==> src/rtl/calc_pkg.sv <==
// Shared constants for the stack calculator: instruction geometry, opcodes and
// the state encoding of the instruction queue loader.
package calc_pkg;

    localparam int INSTR_W         = 32;
    localparam int QUEUE_DEPTH     = 4;
    localparam int QPTR_W          = 2;
    localparam int BYTES_PER_INSTR = INSTR_W / 8;

    // Opcode lives in instr[31:28], i.e. the high nibble of the first byte received
    localparam logic [3:0] OP_NOP   = 4'h0;
    localparam logic [3:0] OP_ADD   = 4'h1;
    localparam logic [3:0] OP_SUB   = 4'h2;
    localparam logic [3:0] OP_MUL   = 4'h3;
    localparam logic [3:0] OP_DIV   = 4'h4;
    localparam logic [3:0] OP_MOD   = 4'h5;
    localparam logic [3:0] OP_PUSH  = 4'h6;
    localparam logic [3:0] OP_POP   = 4'h7;
    localparam logic [3:0] OP_SHIFT = 4'h8;
    localparam logic [3:0] OP_SETL  = 4'h9;
    localparam logic [3:0] OP_PRINT = 4'hA;
    localparam logic [3:0] OP_CLEAR = 4'hB;

    typedef enum logic {
        ST_COLLECT = 1'b0,
        ST_HOLD    = 1'b1
    } ldr_state_e;

endpackage

==> src/rtl/instr_queue_loader_gap_timer.sv <==
// Inter-byte gap timer: down-counter reloaded on every accepted byte, pulses
// expired on the idle edge that exhausts the allowed gap. TIMEOUT_CYCLES=0 disables it.
module gap_timer #(
    parameter int TIMEOUT_CYCLES = 1000000
) (
    input  logic clk,
    input  logic rst_n,
    input  logic load,
    input  logic enable,
    output logic expired
);

    localparam int TW = (TIMEOUT_CYCLES > 1) ? $clog2(TIMEOUT_CYCLES) : 1;
    localparam logic [TW-1:0] LOAD_VAL = TW'((TIMEOUT_CYCLES > 0) ? TIMEOUT_CYCLES - 1 : 0);

    logic [TW-1:0] cnt_q;
    logic [TW-1:0] cnt_d;

    always_ff @(posedge clk or negedge rst_n) begin
        if (!rst_n) begin
            cnt_q <= '0;
        end else begin
            cnt_q <= cnt_d;
        end
    end

    always_comb begin
        cnt_d = cnt_q;
        if (load) begin
            cnt_d = LOAD_VAL;
        end else if (enable && (cnt_q != '0)) begin
            cnt_d = cnt_q - TW'(1);
        end
    end

    // A load on the same edge means a byte arrived: the byte wins over the timeout
    assign expired = (TIMEOUT_CYCLES != 0) && enable && !load && (cnt_q == '0);

endmodule

==> src/rtl/instr_queue_loader.sv <==
// Packs a valid/ready byte stream MSB-first into 32-bit instructions and writes
// them into the 4-entry ring read by the calculator core; owns the write head.
//
// state      | meaning
// -----------+---------------------------------------------------------------
// ST_COLLECT | accepting bytes; 4th byte is written straight into the ring
// ST_HOLD    | complete word parked while the ring is full; byte_ready low
module instr_queue_loader
    import calc_pkg::*;
#(
    parameter int TIMEOUT_CYCLES = 1000000,
    parameter int CNT_W          = 16
) (
    input  logic                clk,
    input  logic                rst_n,
    input  logic                byte_valid,
    input  logic [7:0]          byte_data,
    output logic                byte_ready,
    output logic [INSTR_W-1:0]  instr_queue [QUEUE_DEPTH-1:0],
    output logic [QPTR_W-1:0]   queue_write_head,
    input  logic [QPTR_W-1:0]   queue_read_head,
    output logic                queue_full,
    output logic                frame_error,
    output logic [CNT_W-1:0]    instr_count
);

    ldr_state_e          state_q, state_d;
    logic [1:0]          byte_cnt_q, byte_cnt_d;
    logic [INSTR_W-1:0]  word_q, word_d;
    logic [QPTR_W-1:0]   write_head_q, write_head_d;
    logic [CNT_W-1:0]    instr_count_q, instr_count_d;
    logic                frame_error_q, frame_error_d;
    logic [INSTR_W-1:0]  instr_queue_q [QUEUE_DEPTH-1:0];
    logic [INSTR_W-1:0]  instr_queue_d [QUEUE_DEPTH-1:0];

    logic                byte_accept;
    logic                gap_load;
    logic                gap_enable;
    logic                gap_expired;
    logic                wr_en;
    logic [INSTR_W-1:0]  wr_data;
    logic [INSTR_W-1:0]  word_next;
    logic [QPTR_W-1:0]   head_inc;

    gap_timer #(
        .TIMEOUT_CYCLES (TIMEOUT_CYCLES)
    ) u_gap_timer (
        .clk     (clk),
        .rst_n   (rst_n),
        .load    (gap_load),
        .enable  (gap_enable),
        .expired (gap_expired)
    );

    assign head_inc   = write_head_q + QPTR_W'(1);
    assign queue_full = (head_inc == queue_read_head);
    assign word_next  = {word_q[INSTR_W-9:0], byte_data};

    always_ff @(posedge clk or negedge rst_n) begin
        if (!rst_n) begin
            state_q       <= ST_COLLECT;
            byte_cnt_q    <= '0;
            word_q        <= '0;
            write_head_q  <= '0;
            instr_count_q <= '0;
            frame_error_q <= 1'b0;
            for (int i = 0; i < QUEUE_DEPTH; i++) begin
                instr_queue_q[i] <= '0;
            end
        end else begin
            state_q       <= state_d;
            byte_cnt_q    <= byte_cnt_d;
            word_q        <= word_d;
            write_head_q  <= write_head_d;
            instr_count_q <= instr_count_d;
            frame_error_q <= frame_error_d;
            for (int i = 0; i < QUEUE_DEPTH; i++) begin
                instr_queue_q[i] <= instr_queue_d[i];
            end
        end
    end

    always_comb begin
        state_d       = state_q;
        byte_cnt_d    = byte_cnt_q;
        word_d        = word_q;
        write_head_d  = write_head_q;
        instr_count_d = instr_count_q;
        frame_error_d = gap_expired;
        gap_load      = 1'b0;
        wr_en         = 1'b0;
        wr_data       = word_next;
        for (int i = 0; i < QUEUE_DEPTH; i++) begin
            instr_queue_d[i] = instr_queue_q[i];
        end

        case (state_q)
            ST_COLLECT: begin
                if (byte_accept) begin
                    gap_load = 1'b1;
                    word_d   = word_next;
                    if (byte_cnt_q == 2'd3) begin
                        if (!queue_full) begin
                            wr_en      = 1'b1;
                            byte_cnt_d = '0;
                        end else begin
                            state_d = ST_HOLD;
                        end
                    end else begin
                        byte_cnt_d = byte_cnt_q + 2'd1;
                    end
                end else if (gap_expired) begin
                    byte_cnt_d = '0;
                    word_d     = '0;
                end
            end
            ST_HOLD: begin
                if (!queue_full) begin
                    wr_en      = 1'b1;
                    wr_data    = word_q;
                    byte_cnt_d = '0;
                    state_d    = ST_COLLECT;
                end
            end
            default: state_d = ST_COLLECT;
        endcase

        // Only the slot at the write head is ever touched
        if (wr_en) begin
            instr_queue_d[write_head_q] = wr_data;
            write_head_d                = head_inc;
            instr_count_d               = instr_count_q + CNT_W'(1);
        end
    end

    always_comb begin
        byte_ready  = (state_q == ST_COLLECT);
        byte_accept = byte_valid && byte_ready;
        gap_enable  = (state_q == ST_COLLECT) && (byte_cnt_q != 2'd0);
    end

    assign queue_write_head = write_head_q;
    assign frame_error      = frame_error_q;
    assign instr_count      = instr_count_q;
    assign instr_queue      = instr_queue_q;

endmodule

==> config.mk <==
export PLATFORM = ihp-sg13g2
export DESIGN_NAME = instr_queue_loader
export DESIGN_NICKNAME = d
export VERILOG_FILES = /design/src/rtl/calc_pkg.sv /design/src/rtl/instr_queue_loader_gap_timer.sv /design/src/rtl/instr_queue_loader.sv
export SDC_FILE = /design/constraint.sdc
export NUM_CORES = 1
export LEC_CHECK = 0
export ABC_AREA = 1
export BUFFER_PORTS_ARGS = -buffer_cell sg13g2_buf_2
export CAP_MARGIN = 30
export CORE_MARGIN = 17
export CORE_UTILIZATION = 35
export CTS_BUF_LIST = sg13g2_buf_4 sg13g2_buf_8
export DETAILED_ROUTE_END_ITERATION = 6
export PLACE_DENSITY = 0.6
export RECOVER_POWER = 25
export SLEW_MARGIN = 20
export SYNTH_ARGS = -nofsm -noshare
export SYNTH_HDL_FRONTEND = slang
export SYNTH_HIERARCHICAL = 1
export SYNTH_SLANG_ARGS = --single-unit
==> constraint.sdc <==
create_clock -name clk -period 3.9 [get_ports clk]
set_input_delay 0.39 -clock clk [delete_from_list [all_inputs] [get_ports clk]]
set_output_delay 0.39 -clock clk [all_outputs]
set_load 0.005 [all_outputs]
# Yosys cells after proc, flatten, opt, wreduce, memory -nomap -nowiden
# Index checks and enable logic that the tools add are counted.
# op_classes
add_sub_neg	4
magnitude_cmp	2
n_eq_ne	3
n_mux	24
n_bitwise	1
reduce_logical	13
# op_table
operator	count
two-way mux 32 bit	5
bitwise mux 128 bit	1
demux 32 bit (select 2 bit)	1
two-way mux 20 bit	2
logical NOT 20 bit	1
nonzero test 20 bit	1
subtractor 20 x 1 -> 20 bit, second input constant	1
adder 16 x 1 -> 16 bit, second input constant	1
two-way mux 1 bit	8
two-way mux 2 bit	4
logical AND 1 bit	6
nonzero test 2 bit	3
adder 2 x 1 -> 2 bit, second input constant	2
case mux 1 bit (2 select lines)	2
case mux 2 bit (2 select lines)	1
< comparator 2 x 3 -> 1 bit, second input constant	1
!= test 3 x 1 -> 1 bit, second input constant	1
== test 2 bit	1
== test 2 bit, second input constant	1
>= comparator 2 x 1 -> 1 bit, second input constant	1
AND reduction 2 bit	1
logical NOT 1 bit	1
inverter 1 bit	1
# word_totals
ff_bits	202
input_bits	13
output_inout_bits	149
elab_cells	58

# Longest topological paths before layout
# Gate-level depths: netlist (run 1).
# depth
ltp_word	10
depth_mapped	16
ltp_nobuf	12

# By module
# Netlist (run 1), hierarchy kept.
# modules_own_cells
module	n_inst	cells_per_inst	area_per_inst_um2	seq_area_each_um2
instr_queue_loader	1	580	13524.5	8916.0
gap_timer	1	161	2188.2	979.8

# Worst setup path before layout (run 1)
# Ideal clock, no wire load.
# synth_timing
kind	register to register
from	register u_gap_timer.cnt_q[0]
to	register word_q[10]
setup_time_ns	0.124
arrival_ns	1.978
t_required_ns	3.776
path_slack_ns	1.798
path_stages_with_launch	17
n_path_buf	4
synth_period_minus_slack_ns	2.102
cell_sequence	dfrbpq_1 > nor2_2 > nand4_1 > nor3_2 > nand4_1 > nor3_2 > nand3_1 > nor3_2 > nand4_1 > buf_4 > buf_2 > nor2_1 > o21ai_1 > buf_1 > buf_1 > nand2_1 > o21ai_1
# synth_between
elab_chain_cells	4
# synth_rtl
item	line_no	source
start: declaration	instr_queue_loader_gap_timer.sv:16	logic [TW-1:0] cnt_q;
start signal: assignment	instr_queue_loader_gap_timer.sv:23	cnt_q <= cnt_d;
logical NOT 20 bit	instr_queue_loader_gap_timer.sv:37	assign expired = (TIMEOUT_CYCLES != 0) && enable && !load && (cnt_q == '0);
logical AND 1 bit	instr_queue_loader_gap_timer.sv:37	
via frame_error_d	instr_queue_loader.sv:32	logic frame_error_q, frame_error_d;
nonzero test 2 bit (no source line)	n/a	
AND reduction 2 bit (no source line)	n/a	
end signal: assignment	instr_queue_loader.sv:73	word_q <= word_d;
end: declaration	instr_queue_loader.sv:29	logic [INSTR_W-1:0] word_q, word_d;
# The timed path passes the listed nets, and every way through them passes these cells.
# A chain may end at the register's enable or synchronous reset.

# Worst setup path in the final report (run 1)
# layout_timing
from	register u_gap_timer.cnt_q[0]
to	register word_q[7]
# Same word-level chain as after synthesis.

==> results of run 1 <==
## where the power goes
| group | internal [µW] | total, µW | switching (µW) |
|---|---|---|---|
| Clock | 626 | 1140 | 514 |
| Combinational | 796 | 1520 | 729 |
| Sequential | 3900 | 4210 | 310 |
| Total | 5320 | 6870 | 1550 |
## per-layer routing
metal | global-route usage | share of wire | up-vias
Metal3 | 0.1096 | 0.46 | 49
Metal2 | 0.1614 | 0.53 | 2742
Metal5 | 0 | 0 | -
Metal4 | 0 | 0.0084 | 0
Metal1 | - | - | 3115
## stage by stage
step,util,hold WS (ps),std cells
final,0.4119,279.5,982
after global routing,0.4119,282.3,982
after CTS,0.4145,285.7,982
after detailed placement,0.3964,275.6,947
after global placement,0.3964,279.1,947
after floorplan,-,265.0,741
## synth_stat cells
library cell,instances,area share
nand4_1,5,0.0035
nand3_1,33,0.019
inv_1,64,0.022
buf_1,14,0.0065
o21ai_1,65,0.038
nand2_1,115,0.053
nor3_2,8,0.0083
nor2_1,26,0.012
a22oi_1,1,0.00069
buf_2,15,0.0087
xnor2_1,13,0.012
a21oi_1,16,0.0092
mux2_1,128,0.15
nand2b_1,1,0.00058
and2_1,1,0.00058
inv_8,1,0.0012
nor3_1,4,0.0023
nand3b_1,1,0.00081
nor2b_1,7,0.0040
dfrbpq_1,202,0.63
buf_4,1,0.00092
xor2_1,9,0.0083
buf_8,4,0.0060
nor2b_2,1,0.00081
nor2_2,1,0.00069
nand2_2,5,0.0035
## critical path, delay by kind of cell, from the launching register on
| family | cells | cell delay (ps) |
|---|---|---|
| buf+inv | 3 | 480 |
| flops | 1 | 210 |
| compound gates | 2 | 140 |
| simple gates | 10 | 1630 |
## registers in the layout (all words and copies together) (netlist names)
register	cells
instr_count	16
state_q	1
queue_write_head	2
word_q	32
frame_error	1
u_gap_timer/cnt_q	20
byte_cnt_q	2
instr_queue	128
## cells by family (layout without fill, tap and decap cells)
| group | after synthesis | after routing | synth area share |
|---|---|---|---|
| AOI/OAI and AO/OA | 82 | 82 | 0.04746 |
| xor gates and xnor gates | 22 | 22 | 0.02032 |
| buffers and inverters | 99 | 340 | 0.04538 |
| DFF | 202 | 202 | 0.6298 |
| muxes | 128 | 128 | 0.1478 |
| and+or+nand+nor | 208 | 208 | 0.1092 |
## final cells by class
class	count	area, µm²
Clock buffer	33	778.4
Inverter	65	366.5
Sequential cell	202	9896
Timing Repair Buffer	240	1931
Multi-Input combinational cell	440	5100
Fill cell	2654	25820
Clock inverter	2	16.33
## path summary, 6_finish.rpt
| check | to | depth (start not counted) |
|---|---|---|
| worst max-delay path | word_q[7] | 15 |
| worst min-delay path | instr_count[15] | 1 |
| worst max register to register | word_q[7] | 15 |
| worst min register to register | instr_count[15] | 1 |
| max in group asynchronous | instr_queue[66] | 5 |
| min in group asynchronous | instr_queue[109] | 1 |
==> flow_summary.ini, run 1 <==
[global_route]
grt_max_degree = 9
grt.total_usage = 0.06639
grt_pass1_wl_mm = 46.79
overflow = 0
grt_pass1_vias = 6289
antenna_found_initial = 0

[pwr]
power_leakage_uw = 1.713
p_per_area_nw_per_um2 = 380.0
finalPower_uw = 6873
ir_worst_vdd_v = 0.003072

[clock_network]
cts_resized = 0
cts_tree = built
htreeDepth = 2
cts.path.max_buffers = 3
root_buffer = buf_8
clkSinkCount = 202
post-cts-setup-buffers = 0
cts_made_buffers = 31
clkLatencyLatePin_ps = 270
cts_hold_buf = 0
path_clk_slew_ps = 30

[worst_setup_path]
path_class = flip-flop to flip-flop
critPathMaxFanout = 8
cp_cell_sequence = nor2_2 > nand4_1 > nor3_2 > nand4_1 > nor3_2 > nand3_1 > nor3_2 > nand4_1 > nor2_1 > o21ai_1 > buf_1 > buf_1 > buf_1 > nand2_1 > o21ai_1
crit_required_ps = 4050
reg2reg_from = u_gap_timer/cnt_q[0]
crit_path_start_kind = flip-flop
critPathSlowestCell = nand4_1
critPathMaxStageDelay_ps = 280
end_kind = flip-flop
critPathLaunch = u_gap_timer/cnt_q[0]
critPathArrivalTime_ps = 2720
r2r_setup_slack_ps = 1330

[routing]
dr.first_iter.drc_count = 192
dr.pass1.iters = 4
wl_mm = 30.72
route.detailed.drc = 0
wl_metal2_mm = 16.37
wl_metal3_mm = 14.09
routed_via_density = 6.014
vias = 5906
wire_per_inst_um = 31.28
wl_metal4_um = 258
ant_nets = 0

[synthesis]
synth_seq_area_share = 0.6298
synth_cells = 741
synth_warnings = 4
synth_cell_type_count = 26
synthesis.area_um2 = 15710
avgSynthCellArea_um2 = 21.20
synth-seq-cells = 202
synthesis.nets = 754

[timing]
drv_fanout = 0
min_period_over_period = 0.6589
setup-violations-final = 0
fin_setup_tns_ps = 0
final-hold-violation-count = 0
finClkSkew_ps = 9.901
worst_pin_slew_ps = 542.9
rsz0062_at_grt = false
drv_slew = 0
fmax_mhz = 389.1
slew-limit-headroom = 0.7835
fin_ws_ps = 1330
fin_crit_ps = 2570

[place]
dp_hpwl_mm = 23.97
dpl_cell_area_um2 = 17410
pre_cts_slack_ps = 1314
port_buffers = 161
gp_routability_congestion = 0.5071

[die]
dieArea_um2 = 60460
start_util = 0.3579
die_w_um = 245.9
core_area_um2 = 43910
dieHeight_um = 245.9
io_pins = 162
taps = 0
rows = 55

[min_path]
holdCritPathClass = flip-flop to flip-flop
hold_start = instr_count[15]

[cells_and_area]
diodes = 0
fin_nets = 993
layout_commonest_cell = dfrbpq_1
area_growth_pct = 15.12
drive_above_1_share = 0.1558
final_area_um2 = 18090
final_cell_mix = dfrbpq_1 (202), buf_1 (136), mux2_1 (128), nand2_1 (116), buf_2 (104)

[status]
status = finished clean

[flow_run]
drv_cap = 0
Note: power is estimated with default switching activity, not from simulation.
==> run 2: changes to the inputs <==
--- a/config.mk
+++ b/config.mk
@@ -5,14 +5,14 @@
 export SDC_FILE = /design/constraint.sdc
 export NUM_CORES = 1
 export LEC_CHECK = 0
-export ABC_AREA = 1
+export ABC_AREA = 0
 export BUFFER_PORTS_ARGS = -buffer_cell sg13g2_buf_2
 export CAP_MARGIN = 30
 export CORE_MARGIN = 17
 export CORE_UTILIZATION = 35
 export CTS_BUF_LIST = sg13g2_buf_4 sg13g2_buf_8
 export DETAILED_ROUTE_END_ITERATION = 6
-export PLACE_DENSITY = 0.6
+export PLACE_DENSITY = 0.62
 export RECOVER_POWER = 25
 export SLEW_MARGIN = 20
 export SYNTH_ARGS = -nofsm -noshare
==> constraint.sdc (replaced) <==
create_clock -name clk -period 2.2 [get_ports clk]
set_input_delay 0.22 -clock clk [delete_from_list [all_inputs] [get_ports clk]]
set_output_delay 0.22 -clock clk [all_outputs]
set_load 0.005 [all_outputs]
==> run 2 against run 1 <==
  * Design area is 2.2% higher
  * Largest power group unchanged
  * Critical endpoint is now word_q[26]
  * Worst hold slack worse by 120 ps
  * Highest routed layer unchanged
  * Synthesized cell count is 8.5% higher
==> flow_summary.ini, run 2 <==
[status]
status = finished clean

[routing]
dr.pass1.iters = 4
wire_per_inst_um = 30.78
ant_nets = 0
routed_via_density = 6.147
wl_mm = 32.56
dr.first_iter.drc_count = 301
wl_metal3_mm = 14.92
wl_metal4_um = 413
vias = 6503
route.detailed.drc = 0
wl_metal2_mm = 17.23

[synthesis]
synthesis.nets = 817
synth.most_common_cell = dfrbpq_1
synth_top_area_frac = 0.6090
synth-seq-cells = 202
synth_warnings = 4
ys.flop_type = dfrbpq_1
avgSynthCellArea_um2 = 20.21
synth_seq_area_share = 0.6090
synth_area_leader_cell = dfrbpq_1
synth_common_cells = dfrbpq_1 (202), nor2_1 (132), a21oi_2 (96)
synthesis.area_um2 = 16250
synth_cell_type_count = 32
synth_cells = 804
yosys-top-cells-area = dfrbpq_1 (61%), a21oi_2 (8.6%), nor2_1 (5.9%)

[cells_and_area]
final_cell_mix = dfrbpq_1 (202), buf_1 (160), nor2_1 (132), buf_2 (111), a21oi_2 (96)
diodes = 0
drive_above_1_share = 0.2552
layout_commonest_cell = dfrbpq_1
area_growth_pct = 13.73
fin_nets = 1070
largest_register_ffs = 128
filler_cell_count = 2798
multi_input_comb_area_um2 = 5229
regArea_um2 = 9896

[clock_network]
cts.path.max_buffers = 3
cts_resized = 0
path_clk_slew_ps = 30
root_buffer = buf_8
cts_made_buffers = 31
cts_tree = built
clkSinkCount = 202
clkLatencyLatePin_ps = 270
htreeDepth = 2
cts_hold_buf = 0
post-cts-setup-buffers = 0

[worst_setup_path]
end_kind = flip-flop
critPathMaxFanout = 8
reg2reg_from = byte_cnt_q[0]
r2r_setup_slack_ps = 460
worst_path_most_repeated_cell = inv_1
critPathLaunch = byte_cnt_q[0]
path_class = flip-flop to flip-flop
path_depth = 10
cp_cell_sequence = inv_1 > a21oi_1 > inv_1 > or3_1 > or2_1 > nor2_1 > o21ai_1 > buf_1 > a22oi_1 > inv_1
worst-r2r-cell-count = 10
critPathSlowestCell = o21ai_1
crit_path_start_kind = flip-flop
reg2reg_to = word_q[26]
critPathArrivalTime_ps = 1890
cp_num_buf_inv = 4
crit_required_ps = 2350
critPathMaxStageDelay_ps = 230
cp_top_family = compound AO/OA/AOI/OAI gates
cp-endpoint = word_q[26]

[die]
dieHeight_um = 249.5
io_pins = 162
die_w_um = 249.5
start_util = 0.3570
dieArea_um2 = 62240
taps = 0
core_area_um2 = 45520
rows = 56

[timing]
final-hold-violation-count = 0
drv_fanout = 0
setup-violations-final = 0
fin_setup_tns_ps = 0
fin_crit_ps = 1739
finClkSkew_ps = 6.512
hold_ws_ps = 156.8
min_period_over_period = 0.7903
drv_slew = 0
worst_pin_slew_ps = 349.0
slew-limit-headroom = 0.8608
rsz0062_at_grt = false
fmax_mhz = 575.2

[pwr]
ir_worst_vdd_v = 0.01220
power_leakage_uw = 1.786
p_per_area_nw_per_um2 = 652.1

[global_route]
overflow = 0
grtUsagemetal4 = 0
use_metal2 = 0.1652
antenna_found_initial = 0
grt.total_usage = 0.06824
grt_pass1_wl_mm = 49.28
grt_util_metal3 = 0.1128
grt_max_degree = 9
grt_busiest_layer = Metal2
grt_pass1_vias = 6855

[min_path]
holdCritPathClass = input pin to flip-flop
holdPathStages = 3

[place]
gp_routability_congestion = 0.4776
dp_hpwl_mm = 25.61
port_buffers = 161

[flow_run]
drv_cap = 0
[run 2: cell types whose count changed after synthesis, moves of 38 or more]
cell	previous run	this run
a21oi_1	16	54
mux2_1	128	5
a21oi_2	0	96
nand2_1	115	11
o21ai_1	65	14
nor2_1	26	132
[run 2: worst min-delay path by stage]
stage                      endpoint       startpoint
CTS                       word_q[4]     byte_data[4]
global route              word_q[6]     byte_data[6]
floorplan           instr_count[15]  instr_count[15]
global placement    instr_count[15]  instr_count[15]
detailed placement  instr_count[15]  instr_count[15]
finish                    word_q[4]     byte_data[4]
[run 2: final cells by class]
class | count | area share
sequential | 202 | 0.5354
multi-input combinational | 479 | 0.2829
timing repair buffer | 271 | 0.1173
clock buffer | 33 | 0.04212
inverter | 72 | 0.02121
clock inverter | 1 | 0.0009817
[run 2: tightest hold or removal path: stages]
cell	delay, ps
buf_2	70
a22oi_1	80
inv_1	30
[run 2: where the power goes]
| part | internal, µW | switching, µW | total (µW) |
|---|---|---|---|
| Clock | 1110 | 930 | 2050 |
| Combinational | 1220 | 1450 | 2670 |
| Sequential | 6770 | 572 | 7340 |
| Total | 9100 | 2950 | 12100 |
[run 2: per-layer routing]
layer	vias up	part of all wire
Metal5	-	0
Metal4	0	0.013
Metal3	64	0.46
Metal2	3056	0.53
Metal1	3383	-
[run 2: per-stage QoR]
step	utilization	area [µm²]	setup slack (ps)	instances	total power (µW)
6_report	0.4060	18480	461.4	1058	12050
3_5_place_dp	0.3909	17790	467.8	1024	10210
4_1_cts	0.4084	18590	469.1	1058	12250
3_3_place_gp	0.3909	17790	498.8	1024	10160
5_1_grt	0.4060	18480	271.5	1058	12660
2_1_floorplan	-	16250	779.5	804	8735
[run 2: cell families (layout without fill, tap and decap cells)]
kind of cell	after synthesis	in the layout	share of synthesized area
AO/OA/AOI/OAI	196	196	0.1451
flip-flops	202	202	0.6090
buffers and inverters	123	377	0.06923
AND/OR/NAND/NOR	232	232	0.1226
multiplexers	27	27	0.03261
XOR/XNOR	24	24	0.02144
==> run 3: changes to the inputs <==
--- a/config.mk
+++ b/config.mk
@@ -12,7 +12,7 @@
 export CORE_UTILIZATION = 35
 export CTS_BUF_LIST = sg13g2_buf_4 sg13g2_buf_8
 export DETAILED_ROUTE_END_ITERATION = 6
-export PLACE_DENSITY = 0.62
+export PLACE_DENSITY = 0.6
 export RECOVER_POWER = 25
 export SLEW_MARGIN = 20
 export SYNTH_ARGS = -nofsm -noshare
==> constraint.sdc (replaced) <==
create_clock -name clk -period 1.6 [get_ports clk]
set_input_delay 0.16 -clock clk [delete_from_list [all_inputs] [get_ports clk]]
set_output_delay 0.16 -clock clk [all_outputs]
set_load 0.005 [all_outputs]
==> run 3 against run 2 <==
  * Sequential share of layout area is 0.98 points lower
  * Non-clock buffer count is 9 higher
  * Total power is 39% higher
  * Fmax is 19% higher
  * Worst setup slack worse by 320 ps
  * Count of clock-buffer cells in the layout stayed put
  * Design area is 1.9% higher
  * First-iteration DRC count is 11% higher
  * Largest cell class unchanged
  * Largest power group unchanged
==> flow_summary.ini, run 3 (synthesis results as in run 2) <==
[die]
die_w_um = 249.5
dieArea_um2 = 62240
dieHeight_um = 249.5
io_pins = 162
rows = 56
start_util = 0.3570
taps = 0
core_area_um2 = 45520

[timing]
min_period_over_period = 0.9140
slew-limit-headroom = 0.8602
drv_fanout = 0
fin_crit_ps = 1462
fin_setup_tns_ps = 0
finClkSkew_ps = 7.923
fmax_mhz = 683.8
rsz0062_at_grt = false
worst_pin_slew_ps = 350.5
final-hold-violation-count = 0
setup-violations-final = 0
drv_slew = 0

[worst_setup_path]
crit_required_ps = 1740
path_class = flip-flop to flip-flop
critPathMaxFanout = 6
critPathArrivalTime_ps = 1610
end_kind = flip-flop
crit_path_start_kind = flip-flop

[routing]
routed_via_density = 6.036
wl_mm = 33.05
route.detailed.drc = 0
vias = 6440
wl_metal2_mm = 17.68
wl_metal3_mm = 15.05
wire_per_inst_um = 30.97
dr.first_iter.drc_count = 334
wl_metal4_um = 325
dr.pass1.iters = 5
ant_nets = 0

[clock_network]
cts_made_buffers = 31
cts_tree = built
clkSinkCount = 202
cts_hold_buf = 0
htreeDepth = 2
path_clk_slew_ps = 30
clkLatencyLatePin_ps = 270
root_buffer = buf_8
cts.path.max_buffers = 3

[place]
port_buffers = 161
dp_hpwl_mm = 26.06
dp.cells = 1031
gp_routability_congestion = 0.4715

[cells_and_area]
layout_commonest_cell = dfrbpq_1
diodes = 0
final_cell_mix = dfrbpq_1 (202), buf_2 (176), nor2_1 (132), a21oi_2 (96), buf_1 (92)
finalNonFillerCells = 1067
area_growth_pct = 15.84
drive_above_1_share = 0.3252
largest_register_ffs = 128
fin_nets = 1079

[global_route]
grt_pass1_vias = 6882
grt_max_degree = 9
antenna_found_initial = 0
grt.total_usage = 0.06952
grt_pass1_wl_mm = 50.07
overflow = 0

[min_path]
holdCritPathClass = input pin to flip-flop

[status]
status = finished clean

[pwr]
ir_worst_vdd_v = 0.009137
p_per_area_nw_per_um2 = 889.6
power_leakage_uw = 1.781

[flow_run]
drv_cap = 0
==> run 3: cell count changes in the layout (fill, tap and decap cells not counted), sizes merged <==
cell | before | now
buf | 304 | 313
==> run 3: final timing paths <==
kind | startpoint | end | slack, ps | cells after the start
worst max-delay path | queue_write_head[1] | instr_queue[102] | 140 | 7
worst min-delay path | byte_data[0] | word_q[0] | 100 | 3
worst max register to register | queue_write_head[1] | instr_queue[102] | 140 | 7
worst min register to register | instr_count[15] | instr_count[15] | 290 | 1
max in group asynchronous | rst_n | instr_queue[72] | 690 | 4
min in group asynchronous | rst_n | instr_queue[24] | 340 | 2
==> run 3: critical path, stage by stage, from the launching register on <==
cell,delay (ps)
dfrbpq_1,250
xnor2_1,130
mux2_1,190
or2_1,190
buf_2,140
buf_1,160
a21oi_2,180
a21oi_1,90
==> run 3: metal layers <==
layer   vias up   GRT usage  share of wire
Metal5        -           0              0
Metal4        0  0.00006972         0.0098
Metal3       50      0.1140           0.46
Metal2     2982      0.1694           0.53
Metal1     3408           -              -
==> run 3: per-stage QoR <==
stage	hold slack [ps]	setup WS [ps]	instance area (µm²)	total power, µW	util
3_3_place_gp	271.5	93.96	18030	14060	0.3962
6_report	99.73	137.7	18820	16750	0.4135
5_1_grt	81.15	2.773	18820	17650	0.4135
4_1_cts	76.87	60.31	18830	16930	0.4137
2_1_floorplan	257.0	218.3	16250	12010	-
3_5_place_dp	279.5	72.13	18030	14130	0.3962
==> run 3: layout make-up <==
class                           instances  area (µm²)
Clock buffer                           33       778.4
Clock inverter                          1       18.14
Fill cell                            2772       26700
Inverter                               72       391.9
Multi-Input combinational cell        479        5229
Sequential cell                       202        9896
Timing Repair Buffer                  280        2511
==> run 3: what timing repair did <==
action,CTS,global route
endpoints found under the setup margin,0,37
setup buffers,0,2
resized for setup,0,5
==> run 3: power breakdown <==
group          switching, µW  internal [µW]
logic                   1970           1870
registers                810           9310
clock network           1260           1530
total                   4040          12700
